File: src/rtl/flb_sdm_mash_if.sv
`default_nettype none
`timescale 1ns/1ps
// ============================================================================
// Module   : flb_sdm_mash_if
// Purpose  : Bundle of the FLB sigma-delta modulator control/data signals.
//            master = producer of the fractional word and CSR controls,
//            slave  = the modulator, which returns the modulated sample.
// Signals  : s_os                 W-bit unsigned fractional offset
//            csr_flb_sdm_en       run enable (low clears all state)
//            csr_flb_sdm_order    01/00 = order 1, 10 = order 2, 11 = order 3
//            csr_flb_sdm_thrm_en  thermometer output enable
//            os_bin               signed 4-bit modulator output y (-3..+4)
//            os_thrm              thermometer code of y+3, LSB-first ones
//            os_vld               os_bin/os_thrm carry a valid sample
// Revision : 1.0 - initial release
// ============================================================================
interface flb_sdm_mash_if #(
    parameter int W = 8
);
    logic [W-1:0] s_os;
    logic         csr_flb_sdm_en;
    logic [1:0]   csr_flb_sdm_order;
    logic         csr_flb_sdm_thrm_en;
    logic [3:0]   os_bin;
    logic [6:0]   os_thrm;
    logic         os_vld;

    modport master (
        output s_os, csr_flb_sdm_en, csr_flb_sdm_order, csr_flb_sdm_thrm_en,
        input  os_bin, os_thrm, os_vld
    );

    modport slave (
        input  s_os, csr_flb_sdm_en, csr_flb_sdm_order, csr_flb_sdm_thrm_en,
        output os_bin, os_thrm, os_vld
    );
endinterface
`default_nettype wire

File: src/rtl/flb_sdm_mash.sv
`default_nettype none
`timescale 1ns/1ps
// ============================================================================
// Module   : flb_sdm_mash
// Purpose  : Parametrised MASH 1-1-1 sigma-delta modulator for the FLB
//            fractional path. Turns a W-bit unsigned offset into a multi-level
//            integer sequence whose long-term mean is s_os/2^W, with run-time
//            selectable order 1/2/3. Output as signed binary and thermometer.
// Ports    : nsh_clk    clock, rising edge
//            nsh_rst_n  asynchronous active-low reset
//            bus        flb_sdm_mash_if.slave (s_os, csr_* in; os_* out)
// Options  : FLB_SDM_DITHER_EN - adds a 16-bit LFSR whose LSB dithers the
//            first accumulator (mean then holds within +/-1/2^W).
// Revision : 1.0 - initial release
// ============================================================================
module flb_sdm_mash #(
    parameter int W = 8
) (
    input  wire              nsh_clk,
    input  wire              nsh_rst_n,
    flb_sdm_mash_if.slave    bus
);

    localparam logic [1:0]  c_ORD1      = 2'b01;
    localparam logic [15:0] c_LFSR_SEED = 16'hACE1;

    // ------------------------------------------------------------------
    // State
    // ------------------------------------------------------------------
    logic [W-1:0] r_acc1, r_acc2, r_acc3;
    logic         r_c2_d, r_c3_d, r_c3_dd;
    logic         r_run;          // previous edge was an enabled update
    logic [1:0]   r_order;        // order in use (00 already folded to 01)
    logic [3:0]   r_os_bin;
    logic [6:0]   r_os_thrm;
    logic         r_os_vld;

    // ------------------------------------------------------------------
    // Combinational datapath
    // ------------------------------------------------------------------
    logic [1:0]   w_order;
    logic         w_ord2p, w_ord3, w_restart, w_d;
    logic [W:0]   w_s1, w_s2, w_s3;
    logic         w_c2, w_c3;
    logic [3:0]   w_y, w_lvl;
    logic [6:0]   w_thrm;

    // Order 00 behaves as order 1, so 00 <-> 01 is not an order change.
    assign w_order = (bus.csr_flb_sdm_order == 2'b00) ? c_ORD1 : bus.csr_flb_sdm_order;
    assign w_ord2p = w_order[1];
    assign w_ord3  = &w_order;

    // An order change only counts while already running; the first enabled
    // edge after reset/disable starts cleanly at whatever order is selected.
    assign w_restart = r_run && (w_order != r_order);

`ifdef FLB_SDM_DITHER_EN
    logic [15:0] r_lfsr;
    logic        w_lfsr_fb;
    assign w_lfsr_fb = r_lfsr[15] ^ r_lfsr[14] ^ r_lfsr[12] ^ r_lfsr[3];
    assign w_d       = r_lfsr[0];
`else
    assign w_d = 1'b0;
`endif

    assign w_s1 = {1'b0, r_acc1} + {1'b0, bus.s_os} + {{W{1'b0}}, w_d};
    assign w_s2 = {1'b0, r_acc2} + {1'b0, w_s1[W-1:0]};
    assign w_s3 = {1'b0, r_acc3} + {1'b0, w_s2[W-1:0]};

    // Unused stages contribute nothing, which keeps their delays at zero.
    assign w_c2 = w_s2[W] & w_ord2p;
    assign w_c3 = w_s3[W] & w_ord3;

    // y = c1 + (c2 - c2_d) + (c3 - 2*c3_d + c3_dd), wraps cleanly in 4 bits.
    assign w_y = {3'b000, w_s1[W]} + {3'b000, w_c2} - {3'b000, r_c2_d}
               + {3'b000, w_c3} - {2'b00, r_c3_d, 1'b0} + {3'b000, r_c3_dd};

    // Level y+3 lies in 0..7; ones below that level, LSB first.
    assign w_lvl  = w_y + 4'd3;
    assign w_thrm = ~(7'h7F << w_lvl);

    // ------------------------------------------------------------------
    // Registers
    // ------------------------------------------------------------------
    always_ff @(posedge nsh_clk or negedge nsh_rst_n) begin
        if (!nsh_rst_n) begin
            r_acc1    <= '0;
            r_acc2    <= '0;
            r_acc3    <= '0;
            r_c2_d    <= 1'b0;
            r_c3_d    <= 1'b0;
            r_c3_dd   <= 1'b0;
            r_run     <= 1'b0;
            r_order   <= c_ORD1;
            r_os_bin  <= '0;
            r_os_thrm <= '0;
            r_os_vld  <= 1'b0;
        end else if (!bus.csr_flb_sdm_en || w_restart) begin
            // Disable and order change both return to zero state; only an
            // order change keeps the run flag so the next edge is a normal one.
            r_acc1    <= '0;
            r_acc2    <= '0;
            r_acc3    <= '0;
            r_c2_d    <= 1'b0;
            r_c3_d    <= 1'b0;
            r_c3_dd   <= 1'b0;
            r_run     <= bus.csr_flb_sdm_en;
            r_order   <= w_order;
            r_os_bin  <= '0;
            r_os_thrm <= '0;
            r_os_vld  <= 1'b0;
        end else begin
            r_acc1    <= w_s1[W-1:0];
            r_acc2    <= w_ord2p ? w_s2[W-1:0] : '0;
            r_acc3    <= w_ord3  ? w_s3[W-1:0] : '0;
            r_c2_d    <= w_c2;
            r_c3_d    <= w_c3;
            r_c3_dd   <= w_ord3 & r_c3_d;
            r_run     <= 1'b1;
            r_order   <= w_order;
            r_os_bin  <= w_y;
            r_os_thrm <= bus.csr_flb_sdm_thrm_en ? w_thrm : '0;
            r_os_vld  <= 1'b1;
        end
    end

`ifdef FLB_SDM_DITHER_EN
    always_ff @(posedge nsh_clk or negedge nsh_rst_n) begin
        if (!nsh_rst_n) begin
            r_lfsr <= c_LFSR_SEED;
        end else if (!bus.csr_flb_sdm_en || w_restart) begin
            r_lfsr <= c_LFSR_SEED;
        end else begin
            r_lfsr <= {r_lfsr[14:0], w_lfsr_fb};
        end
    end
`endif

    assign bus.os_bin  = r_os_bin;
    assign bus.os_thrm = r_os_thrm;
    assign bus.os_vld  = r_os_vld;

endmodule
`default_nettype wire

File: src/flat_wrapper.sv
// flat-port wrapper written by rule: the top's interface ports become plain ports
module flb_sdm_mash_flat 
#(
    parameter int W = 8
)
  (nsh_clk, nsh_rst_n, bus_s_os, bus_csr_flb_sdm_en, bus_csr_flb_sdm_order, bus_csr_flb_sdm_thrm_en, bus_os_bin, bus_os_thrm, bus_os_vld);
  flb_sdm_mash_if #(.W(W)) bus_i ();
  input  wire nsh_clk;
  input  wire nsh_rst_n;
  input wire logic [$bits(bus_i.s_os)-1:0] bus_s_os;
  input wire logic [$bits(bus_i.csr_flb_sdm_en)-1:0] bus_csr_flb_sdm_en;
  input wire logic [$bits(bus_i.csr_flb_sdm_order)-1:0] bus_csr_flb_sdm_order;
  input wire logic [$bits(bus_i.csr_flb_sdm_thrm_en)-1:0] bus_csr_flb_sdm_thrm_en;
  output wire logic [$bits(bus_i.os_bin)-1:0] bus_os_bin;
  output wire logic [$bits(bus_i.os_thrm)-1:0] bus_os_thrm;
  output wire logic [$bits(bus_i.os_vld)-1:0] bus_os_vld;
  assign bus_i.s_os = bus_s_os;
  assign bus_i.csr_flb_sdm_en = bus_csr_flb_sdm_en;
  assign bus_i.csr_flb_sdm_order = bus_csr_flb_sdm_order;
  assign bus_i.csr_flb_sdm_thrm_en = bus_csr_flb_sdm_thrm_en;
  assign bus_os_bin = bus_i.os_bin;
  assign bus_os_thrm = bus_i.os_thrm;
  assign bus_os_vld = bus_i.os_vld;
  flb_sdm_mash #(.W(W)) u_core (.nsh_clk(nsh_clk), .nsh_rst_n(nsh_rst_n), .bus(bus_i));
endmodule
File: config.mk
export PLATFORM = asap7
export DESIGN_NAME = flb_sdm_mash_flat
export DESIGN_NICKNAME = d
export VERILOG_FILES = /design/src/rtl/flb_sdm_mash_if.sv /design/src/rtl/flb_sdm_mash.sv /design/src/flat_wrapper.sv
export SDC_FILE = /design/constraint.sdc
export NUM_CORES = 1
export LEC_CHECK = 0
export BUFFER_PORTS_ARGS = -buffer_cell BUFx2_ASAP7_75t_R
export CAP_MARGIN = 5
export CORE_MARGIN = 1
export CORE_UTILIZATION = 60
export CORNER = BC
export CTS_CLUSTER_SIZE = 40
export DETAILED_ROUTE_END_ITERATION = 8
export PLACE_DENSITY = 0.82
export SYNTH_ARGS = -nofsm -noshare
export SYNTH_HDL_FRONTEND = slang
export SYNTH_SLANG_ARGS = --single-unit
File: constraint.sdc
# times in ps, capacitances in fF
create_clock -name nsh_clk -period 867 [get_ports nsh_clk]
set_clock_uncertainty 10 [all_clocks]
set_input_delay 173.4 -clock nsh_clk [delete_from_list [all_inputs] [get_ports nsh_clk]]
set_output_delay 173.4 -clock nsh_clk [all_outputs]
set_load 1 [all_outputs]
==> results of run 1 <==
==> power breakdown <==
part	switching, uW	internal (uW)
sequential	5.53	52.8
combinational	57.8	62.4
clock	25.4	18.2
total	88.7	133
==> tightest hold or removal path: stages (launching register included) <==
cell and delay (ps):
DFFASRHQNx1 50, INVx1 7, AND3x1 12
==> metrics by stage <==
step / power, uW / worst slack (ps) / hold slack [ps]
4_1_cts: 222 / 117 / 40.9
5_1_grt: 229 / 98.6 / 41.5
3_3_place_gp: 178 / 91.6 / 41.8
3_5_place_dp: 179 / 77.2 / 41.8
6_report: 222 / 114 / 40.5
2_1_floorplan: 167 / 127 / 39.5
==> per-layer routing <==
| metal | track usage | share of wire | vias up |
|---|---|---|---|
| M1 | - | - | 1077 |
| M5 | 0.0204 | 0.028 | 0 |
| M2 | 0.169 | 0.35 | 1594 |
| M4 | 0.0200 | 0.081 | 25 |
| M3 | 0.177 | 0.54 | 149 |
| M7 | 0 | 0 | - |
| M6 | 0 | 0 | 0 |
==> cells by family after synthesis <==
kind of cell    share of synthesized area
fa+ha+maj                          0.0828
xor+xnor                            0.114
buf+inv                            0.0551
compound gates                      0.167
other cells                       0.00103
flops                               0.374
simple gates                        0.206
==> area by class of cell <==
| type | instances | share of cell area |
|---|---|---|
| flip-flops and latches | 42 | 0.329 |
| repair buffers | 26 | 0.0394 |
| clock buffers | 7 | 0.0138 |
| multi-input cells | 206 | 0.501 |
| clock inverters | 1 | 0.00211 |
| inverters | 45 | 0.0406 |
| well taps | 60 | 0.0361 |
| tie cells | 42 | 0.0379 |
==> cells in the final DEF, fill, tap and decap left out, types with 7 or more instances in the layout <==
master and instances:
FAx1 7, MAJx2 16, NOR2x1 13, NAND2x1 19, AND3x1 16, DFFASRHQNx1 42
XNOR2x2 22, INVx1 45, AO21x1 13, TIEHIx1 42, OA211x2 7, AND2x2 24
BUFx2 31
==> state kept, by name, summed over array words and instances (netlist names) <==
signal	count
u_core.r_acc1	8
u_core.r_acc2	8
u_core.r_acc3	8
u_core.bus.os_thrm	7
u_core.bus.os_bin	4
u_core.r_order	2
u_core.bus.os_vld	1
u_core.r_c2_d	1
u_core.r_c3_d	1
u_core.r_c3_dd	1
u_core.r_run	1
==> how the worst max path moves through the flow <==
stage / slack (ps) / endpoint / from
2_1_floorplan: 127 / u_core.bus.os_thrm[1]$_DFF_PN0_ / bus_s_os[0]
3_3_place_gp: 92 / u_core.bus.os_thrm[1]$_DFF_PN0_ / bus_s_os[0]
3_5_place_dp: 77 / u_core.bus.os_thrm[1]$_DFF_PN0_ / bus_s_os[0]
4_1_cts: 117 / u_core.bus.os_thrm[1]$_DFF_PN0_ / bus_s_os[0]
5_1_grt: 99 / u_core.bus.os_thrm[1]$_DFF_PN0_ / bus_s_os[0]
6_report: 114 / u_core.bus.os_thrm[1]$_DFF_PN0_ / bus_s_os[0]
==> results.md, run 1 <==
* Pwr dens at 4580 nW/um^2
* Synth unique cells at 40
* # fillers at 366
* First-pass GRT wire length at 1140 um
* Avg Inst Size Synth at 0.142 um^2
* FF+latch count, synth at 42
* Flop2flop setup slack at 205 ps
* Most Frequent Cell on Critical Path: FAx1
* Min Clock Period, post-route at 753 ps
* Post-DP Area at 47.7 um^2
* Max Buffers Root-to-Sink at 2
* Post-route ant nets at 0
* Setup violations, final at 0
* CP Max Fanout at 4
* Port bufs at 25
* M3 WL at 371 um
* RSZ-0062 raised after global routing: no
* Synth warnings at 1
* Die Width at 10.4 um
* Synth top area cells: DFFASRHQNx1 (37%), XNOR2x2 (8.3%), AND2x2 (4.9%)
* Final WL at 688 um
* Synth Flop Type: DFFASRHQNx1
* Area grow syn2layout at 13.7%
* Die height at 10.4 um
* Final Core Density at 0.715
* Cell chain of the critical path: BUFx2 -> AND2x2 -> FAx1 -> INVx1 -> FAx1 -> FAx1 -> INVx1 -> FAx1 -> INVx1 -> OA22x2 -> AO221x1 -> AO221x1 -> AND3x1 -> MAJx2 -> OA33x2 -> NAND2x1 -> FAx1 -> INVx1 -> NAND2x1 -> AND2x2 -> XNOR2x2 -> OA211x2
* Status: finished clean
* Crit path kind: in -> reg
* CP Capture Type: flop
* Mapped Area at 42.6 um^2
* # Post-CTS Setup Buffers at 0
* Yosys top cell by area: DFFASRHQNx1
* Routed length on M2 at 240 um
* Root Buffer: BUFx2
* Buf/Inv on CP at 5
* Cts bufs inserted at 5
* DR vias at 2,845
* Ant diodes at 0
* Most numerous cell in the Yosys netlist: INVx1
* CTS tree: built
* Core ar. at 67.8 um^2
* Sequential share of the synthesized area at 0.374
* Initial DRC count at 63
* Top Family by Delay on Critical Path: adder cells
* Reg-to-reg startpoint: u_core.r_acc1[0]$_DFF_PN0_
* Avg WL per Cell at 1.60 um
* RePlAce Congestion at 0.575
* Worst path required time at 885 ps
* Number of cells after detailed placement at 421
* IO Pins at 26
* Worst skew pair latency at 41 ps
* Crit start category: primary input
* Fmax at 1330 MHz
* Most frequent cells after synthesis: INVx1 (45), DFFASRHQNx1 (42), AND2x2 (24)
* Final Hold Vio Count at 0
* Reg2reg end: u_core.bus.os_thrm[1]$_DFF_PN0_
* FP Rows at 30
* DRT Pass-1 Iters at 3
* Multi-input combinational cell area at 24.3 um^2
* Initial core utilization at 0.628
* Slowest cell on crit path: FAx1
* Cts repair resizes at 0
* Register area at 15.9 um^2
* FF-to-FF path depth at 22
* Synth top area share at 0.374
* P_leak at 0.0258 uW
* Final worst-path cycle share at 0.868
* All-Layer GR Usage at 0.0799
* Worst-path clk slew at 31 ps
* Sum of negative setup slack at 0 ps
* Max-capacitance violation count at 0
* WHS Endpoint: u_core.r_c3_dd$_DFF_PN0_
* Fin nets at 389
* Levels on crit path at 22
* H-tree levels at 2
* Relative slew slack at 0.566
* CTS sink count at 42
* Synthesized instance count at 299
* Worst Min Path Start: u_core.r_c3_d$_DFF_PN0_
* Crit-path max cell delay at 68 ps
* Grt total ovfl at 0
* Wire length on M4 at 56 um
* Hold WC Path Type: reg -> reg
* DP Wirelength at 538 um
* # hold bufs at CTS at 0
* Peak supply drop at 1.17 mV
* DRC Markers at 0
* Layout cell share with drive strength beyond 1 at 0.366
* Die ar. at 109 um^2
* Vias in the first global route at 2,609
* Hold path depth at 2
* Least-Margin Pin Slew at 139 ps
* Max Slew Vio Count at 0
* Largest net degree at the start of global routing at 43
* Finished Layout Cells at 429
* Final Cell Area at 48.4 um^2
* WP data arrival at 771 ps
* FFs w/ async S/R, synth at 1.00
* Via-per-instance ratio at 6.63
Power figures use the tool's default switching activity.
==> run 2, diff against run 1 <==
--- a/config.mk
+++ b/config.mk
@@ -12,7 +12,9 @@
 export CORNER = BC
 export CTS_CLUSTER_SIZE = 40
 export DETAILED_ROUTE_END_ITERATION = 8
+export MAX_ROUTING_LAYER = M5
 export PLACE_DENSITY = 0.82
+export SLEW_MARGIN = 10
 export SYNTH_ARGS = -nofsm -noshare
 export SYNTH_HDL_FRONTEND = slang
 export SYNTH_SLANG_ARGS = --single-unit
==> run 2 against run 1 <==
Final area stayed put. Power barely moved. Global-route usage rose by 2.5 points. Sequential share of layout area stayed put. Final cell count is the same. Setup slack worse by 2.4 ps. Core utilization is the same. Via count decreased by 1.5%. Maximum frequency is 0.32% lower. Sequential power about the same. Die area did not move. Routed wire length down 1.0%. Critical path type unchanged. Largest power group unchanged.
==> results.md, run 2 (synthesis gave the netlist of run 1 again) <==
* Max Slew Vio Count at 0 (unchanged)
* # Post-CTS Setup Buffers at 0 (unchanged)
* First-pass GRT wire length at 1150 um (+1.1%)
* Final Hold Vio Count at 0 (unchanged)
* Min Clock Period, post-route at 755 ps (+2.38 ps)
* Worst-path clk slew at 29 ps (about the same)
* Crit start category: primary input
* H-tree levels at 2 (unchanged)
* Cts bufs inserted at 5 (unchanged)
* Avg WL per Cell at 1.59 um (-1.0%)
* WP data arrival at 772 ps (about the same)
* Tot Pwr at 222 uW (about the same)
* CP Max Fanout at 4 (unchanged)
* Peak supply drop at 1.09 mV (-6.2%)
* GR Layer Usage M2 at 0.175 (+0.00646)
* CTS tree: built
* Die height at 10.4 um (unchanged)
* Relative slew slack at 0.582 (+0.0160)
* Fmax at 1320 MHz (-0.32%)
* IO Pins at 26 (unchanged)
* Grt total ovfl at 0 (unchanged)
* # fillers at 370 (+1.1%)
* Post-route ant nets at 0 (unchanged)
* P_leak at 0.0258 uW (unchanged)
* Biggest regs: u_core.r_acc1 (8), u_core.r_acc2 (8), u_core.r_acc3 (8)
* Pwr dens at 4590 nW/um^2 (about the same)
* Ant diodes at 0 (unchanged)
* Max Buffers Root-to-Sink at 2 (unchanged)
* Initial core utilization at 0.628 (unchanged)
* Largest net degree at the start of global routing at 43 (unchanged)
* Max-capacitance violation count at 0 (unchanged)
* Initial DRC count at 64 (+1.6%)
* GR Layer Usage M4 at 0.0192 (-0.000739)
* Busiest grt layer: M2
* Via-per-instance ratio at 6.53 (-1.5%)
* DRT Pass-1 Iters at 4 (+1)
* Commonest non-fill, non-tap cell in the layout: INVx1
* RePlAce Congestion at 0.615 (+7.0%)
* CTS sink count at 42 (unchanged)
* Worst skew pair latency at 42 ps (about the same)
* Hold WC Path Type: reg -> reg
* Final worst-path cycle share at 0.871 (+0.00275)
* Most frequent cells in the layout: INVx1 (45), DFFASRHQNx1 (42), TIEHIx1 (42)
* Sum of negative setup slack at 0 ps (unchanged)
* CP Capture Type: flop
* DRC Markers at 0 (unchanged)
* Fin nets at 389 (unchanged)
* Final WL at 681 um (-1.0%)
* Root Buffer: BUFx2
* DP Wirelength at 529 um (-1.5%)
* Final Core Density at 0.715 (unchanged)
* Port bufs at 25 (unchanged)
* Die ar. at 109 um^2 (unchanged)
* RSZ-0062 raised after global routing: no
* Die Width at 10.4 um (unchanged)
* FP Rows at 30 (unchanged)
* M3 Use GR at 0.173 (-0.00369)
* Area grow syn2layout at 13.7% (unchanged)
* Core ar. at 67.8 um^2 (unchanged)
* Status: finished clean
* Setup violations, final at 0 (unchanged)
* DR vias at 2,802 (-1.5%)
* Vias in the first global route at 2,568 (-1.6%)
* # hold bufs at CTS at 0 (unchanged)
* All-Layer GR Usage at 0.105 (+0.0248)
* Crit path kind: in -> reg
* Cts repair resizes at 0 (unchanged)
* Least-Margin Pin Slew at 134 ps (-5.11 ps)
* Layout cell share with drive strength beyond 1 at 0.366 (unchanged)
* Worst path required time at 884 ps (about the same)
run 2: cell counts in the layout (fill, tap and decap cells not counted):
No cell type changed its count.
run 2: per-layer routing:
metal / vias to the layer above / wire [um]
M5: 0 / 18
M1: 1079 / -
M4: 22 / 57
M3: 155 / 366
M6: 0 / 0
M2: 1546 / 238
M7: - / 0
run 2: final cells by class:
| type | instances | area, um^2 | area share |
|---|---|---|---|
| multi-input cells | 206 | 24.3 | 0.501 |
| flip-flops and latches | 42 | 15.9 | 0.329 |
| inverters | 45 | 1.97 | 0.0406 |
| repair buffers | 26 | 1.91 | 0.0394 |
| tie cells | 42 | 1.84 | 0.0379 |
| well taps | 60 | 1.75 | 0.0361 |
| clock buffers | 7 | 0.671 | 0.0138 |
| clock inverters | 1 | 0.102 | 0.00211 |
run 2: critical path: stages:
cell,delay (ps)
BUFx2,12
AND2x2,16
FAx1,23
INVx1,20
FAx1,68
FAx1,40
INVx1,18
FAx1,55
INVx1,17
OA22x2,24
AO221x1,28
AO221x1,31
AND3x1,19
MAJx2,21
OA33x2,32
NAND2x1,16
FAx1,56
INVx1,22
NAND2x1,17
AND2x2,19
XNOR2x2,21
OA211x2,19
run 2: per-stage QoR:
stage                     hold slack (ps)  cells  area [um^2]  worst slack, ps
after CTS                            41.8    429         48.4              118
final                                40.9    429         48.4              112
after global routing                 43.2    429         48.4             96.8
after global placement               41.8    421         47.7             91.5
after floorplan                      39.5    340         44.4              127
after detailed placement             41.9    421         47.7             78.1
run 2: power breakdown:
group	switching, uW	leakage (uW)	total [uW]	internal, uW
Sequential	5.53	0.00438	58.4	52.8
Combinational	58.1	0.0209	120	62.4
Clock	25.3	0.000571	43.5	18.2
Total	88.9	0.0258	222	133
run 2: final timing paths:
| kind | start | end | slack, ps | cells after the start |
|---|---|---|---|---|
| worst min-delay path | u_core.r_c3_d$_DFF_PN0_ | u_core.r_c3_dd$_DFF_PN0_ | 41 | 2 |
| worst min register to register | u_core.r_c3_d$_DFF_PN0_ | u_core.r_c3_dd$_DFF_PN0_ | 41 | 2 |
| worst max-delay path | bus_s_os[0] | u_core.bus.os_thrm[1]$_DFF_PN0_ | 112 | 22 |
| worst max register to register | u_core.r_acc1[0]$_DFF_PN0_ | u_core.bus.os_thrm[1]$_DFF_PN0_ | 201 | 22 |
| max in group asynchronous | nsh_rst_n | u_core.r_order[0]$_DFF_PN1_ | 650 | 1 |
| min in group asynchronous | nsh_rst_n | u_core.bus.os_thrm[5]$_DFF_PN0_ | 144 | 1 |
==> run 3, diff against run 2 <==
--- a/config.mk
+++ b/config.mk
@@ -14,6 +14,7 @@
 export DETAILED_ROUTE_END_ITERATION = 8
 export MAX_ROUTING_LAYER = M5
 export PLACE_DENSITY = 0.82
+export REMOVE_ABC_BUFFERS = 1
 export SLEW_MARGIN = 10
 export SYNTH_ARGS = -nofsm -noshare
 export SYNTH_HDL_FRONTEND = slang
==> run 3 against run 2 <==
Final area fell by 0.36%. Setup slack better by 2.8 ps. Core utilization decreased by 0.26 points. Routed wire length is 3.2% higher. Maximum frequency rose by 0.37%. Sequential share of layout area grew 0.12 points. Hold slack better by 0.68 ps. Combinational power about the same. Sequential power about the same. Clock power decreased by 18%. Final cell count unchanged. Largest cell class unchanged. Largest power group unchanged.
==> results.md, run 3 (synthesis gave the netlist of run 1 again) <==
* All-Layer GR Usage at 0.108 (+0.00321)
* Most frequent cells in the layout: INVx1 (45), DFFASRHQNx1 (42), TIEHIx1 (42)
* Cts bufs inserted at 5 (unchanged)
* FP Rows at 30 (unchanged)
* Crit start category: primary input
* Worst skew pair latency at 40 ps (about the same)
* Pwr dens at 4450 nW/um^2 (-3.1%)
* Largest net degree at the start of global routing at 43 (unchanged)
* Die height at 10.4 um (unchanged)
* CTS tree: built
* Fin nets at 389 (unchanged)
* Most Frequent Cell on Critical Path: FAx1
* Peak supply drop at 1.21 mV (+11%)
* Least-Margin Pin Slew at 144 ps (+10.5 ps)
* Relative slew slack at 0.549 (-0.0329)
* # hold bufs at CTS at 0 (unchanged)
* CP Capture Type: flop
* DR vias at 2,803 (+0.036%)
* Biggest regs: u_core.r_acc1 (8), u_core.r_acc2 (8), u_core.r_acc3 (8)
* Hold WC Path Type: reg -> reg
* First-pass GRT wire length at 1180 um (+3.0%)
* Post-route ant nets at 0 (unchanged)
* CP startpoint: bus_s_os[0]
* Wire length on M4 at 50 um (-12%)
* CTS sink count at 42 (unchanged)
* Ant diodes at 0 (unchanged)
* Slowest cell on crit path: FAx1
* Initial DRC count at 56 (-13%)
* Final WL at 703 um (+3.2%)
* Vias in the first global route at 2,651 (+3.2%)
* IO Pins at 26 (unchanged)
* # Post-CTS Setup Buffers at 0 (unchanged)
* Grt total ovfl at 0 (unchanged)
* Routed length on M2 at 248 um (+4.2%)
* Max Buffers Root-to-Sink at 2 (unchanged)
* Cell chain of the critical path: BUFx2 -> AND2x2 -> FAx1 -> INVx1 -> FAx1 -> FAx1 -> INVx1 -> FAx1 -> INVx1 -> OA22x2 -> AO221x1 -> AO221x1 -> AND3x1 -> MAJx2 -> OA33x2 -> NAND2x1 -> FAx1 -> INVx1 -> NAND2x1 -> AND2x2 -> XNOR2x2 -> OA211x2
* Max-capacitance violation count at 0 (unchanged)
* Reg-to-reg startpoint: u_core.r_acc1[0]$_DFF_PN0_
* Final Core Density at 0.712 (-0.00258)
* CP Max Fanout at 4 (unchanged)
* Sum of negative setup slack at 0 ps (unchanged)
* DP Wirelength at 559 um (+5.5%)
* Crit-path max cell delay at 67 ps (about the same)
* Max Slew Vio Count at 0 (unchanged)
* Core ar. at 67.8 um^2 (unchanged)
* Min Clock Period, post-route at 752 ps (-2.82 ps)
* RSZ-0062 raised after global routing: no
* # fillers at 389 (+5.1%)
* P_leak at 0.0256 uW (-0.76%)
* Commonest non-fill, non-tap cell in the layout: INVx1
* Die ar. at 109 um^2 (unchanged)
* Setup violations, final at 0 (unchanged)
* Root Buffer: BUFx2
* Avg WL per Cell at 1.64 um (+3.2%)
* WP data arrival at 770 ps (-3 ps)
* Crit path kind: in -> reg
* Worst Min Path Start: u_core.r_c3_d$_DFF_PN0_
* Cts repair resizes at 0 (unchanged)
* RePlAce Congestion at 0.595 (-3.3%)
* H-tree levels at 2 (unchanged)
* DRC Markers at 0 (unchanged)
* Area grow syn2layout at 13.3%
* Fmax at 1330 MHz (+0.37%)
* Port bufs at 25 (unchanged)
* Via-per-instance ratio at 6.53 (about the same)
* M3 WL at 384 um (+4.9%)
* Worst-path clk slew at 30 ps (about the same)
* Status: finished clean
* Die Width at 10.4 um (unchanged)
* Final Hold Vio Count at 0 (unchanged)
* DRT Pass-1 Iters at 3 (-1)
* Final worst-path cycle share at 0.868 (-0.00325)
* Worst path required time at 884 ps (about the same)
* Initial core utilization at 0.628 (unchanged)
* Layout cell share with drive strength beyond 1 at 0.366 (unchanged)
==> run 3: cell count changes in the layout (fill, tap and decap cells not counted), sizes merged <==
cell / change
BUF: -1
INV: +1
==> run 3: metrics by stage <==
stage,instances,total power [uW],cell area (um^2),worst slack (ps),hold WS [ps]
finish,429,215,48.3,115,41.5
global route,429,223,48.3,92.5,43.9
CTS,429,215,48.3,115,42.9
detailed placement,421,180,47.7,73.1,41.9
global placement,421,178,47.7,91.9,41.9
floorplan,335,166,44.0,127,39.5
==> run 3: worst max-delay path, delay by kind of cell <==
family / cells / cell delay (ps)
AO/OA/AOI/OAI: 5 / 135
AND/OR/NAND/NOR: 5 / 88
adder cells (fa/ha/maj): 6 / 258
buffers and inverters: 5 / 89
XOR/XNOR: 1 / 21
==> run 3: final timing paths <==
check,depth (start not counted),endpoint,slack [ps]
worst max register to register,22,u_core.bus.os_thrm[1]$_DFF_PN0_,206
worst min register to register,2,u_core.r_c3_dd$_DFF_PN0_,42
worst max-delay path,22,u_core.bus.os_thrm[1]$_DFF_PN0_,115
min in group asynchronous,1,u_core.r_acc2[0]$_DFF_PN0_,139
worst min-delay path,2,u_core.r_c3_dd$_DFF_PN0_,42
max in group asynchronous,1,u_core.r_order[0]$_DFF_PN1_,647
==> run 3: area by class of cell <==
| type | instances | area (um^2) | area share |
|---|---|---|---|
| Clock inverter | 2 | 0.160 | 0.00332 |
| Clock buffer | 6 | 0.437 | 0.00906 |
| Timing Repair Buffer | 26 | 1.91 | 0.0396 |
| Inverter | 45 | 1.97 | 0.0408 |
| Tap cell | 60 | 1.75 | 0.0362 |
| Multi-Input combinational cell | 206 | 24.3 | 0.503 |
| Tie cell | 42 | 1.84 | 0.0381 |
| Sequential cell | 42 | 15.9 | 0.330 |
==> run 3: routing by layer <==
metal | vias to the layer above | GRT usage | part of all wire
M6 | 0 | - | 0
M7 | - | - | 0
M2 | 1569 | 0.177 | 0.35
M4 | 21 | 0.0192 | 0.071
M3 | 135 | 0.186 | 0.55
M5 | 0 | 0.0181 | 0.028
M1 | 1078 | - | -
==> run 3: power breakdown <==
group | total (uW) | switching [uW] | internal, uW
sequential | 58.4 | 5.53 | 52.8
clock | 35.6 | 24.8 | 10.8
combinational | 121 | 58.2 | 62.4
total | 215 | 88.6 | 126
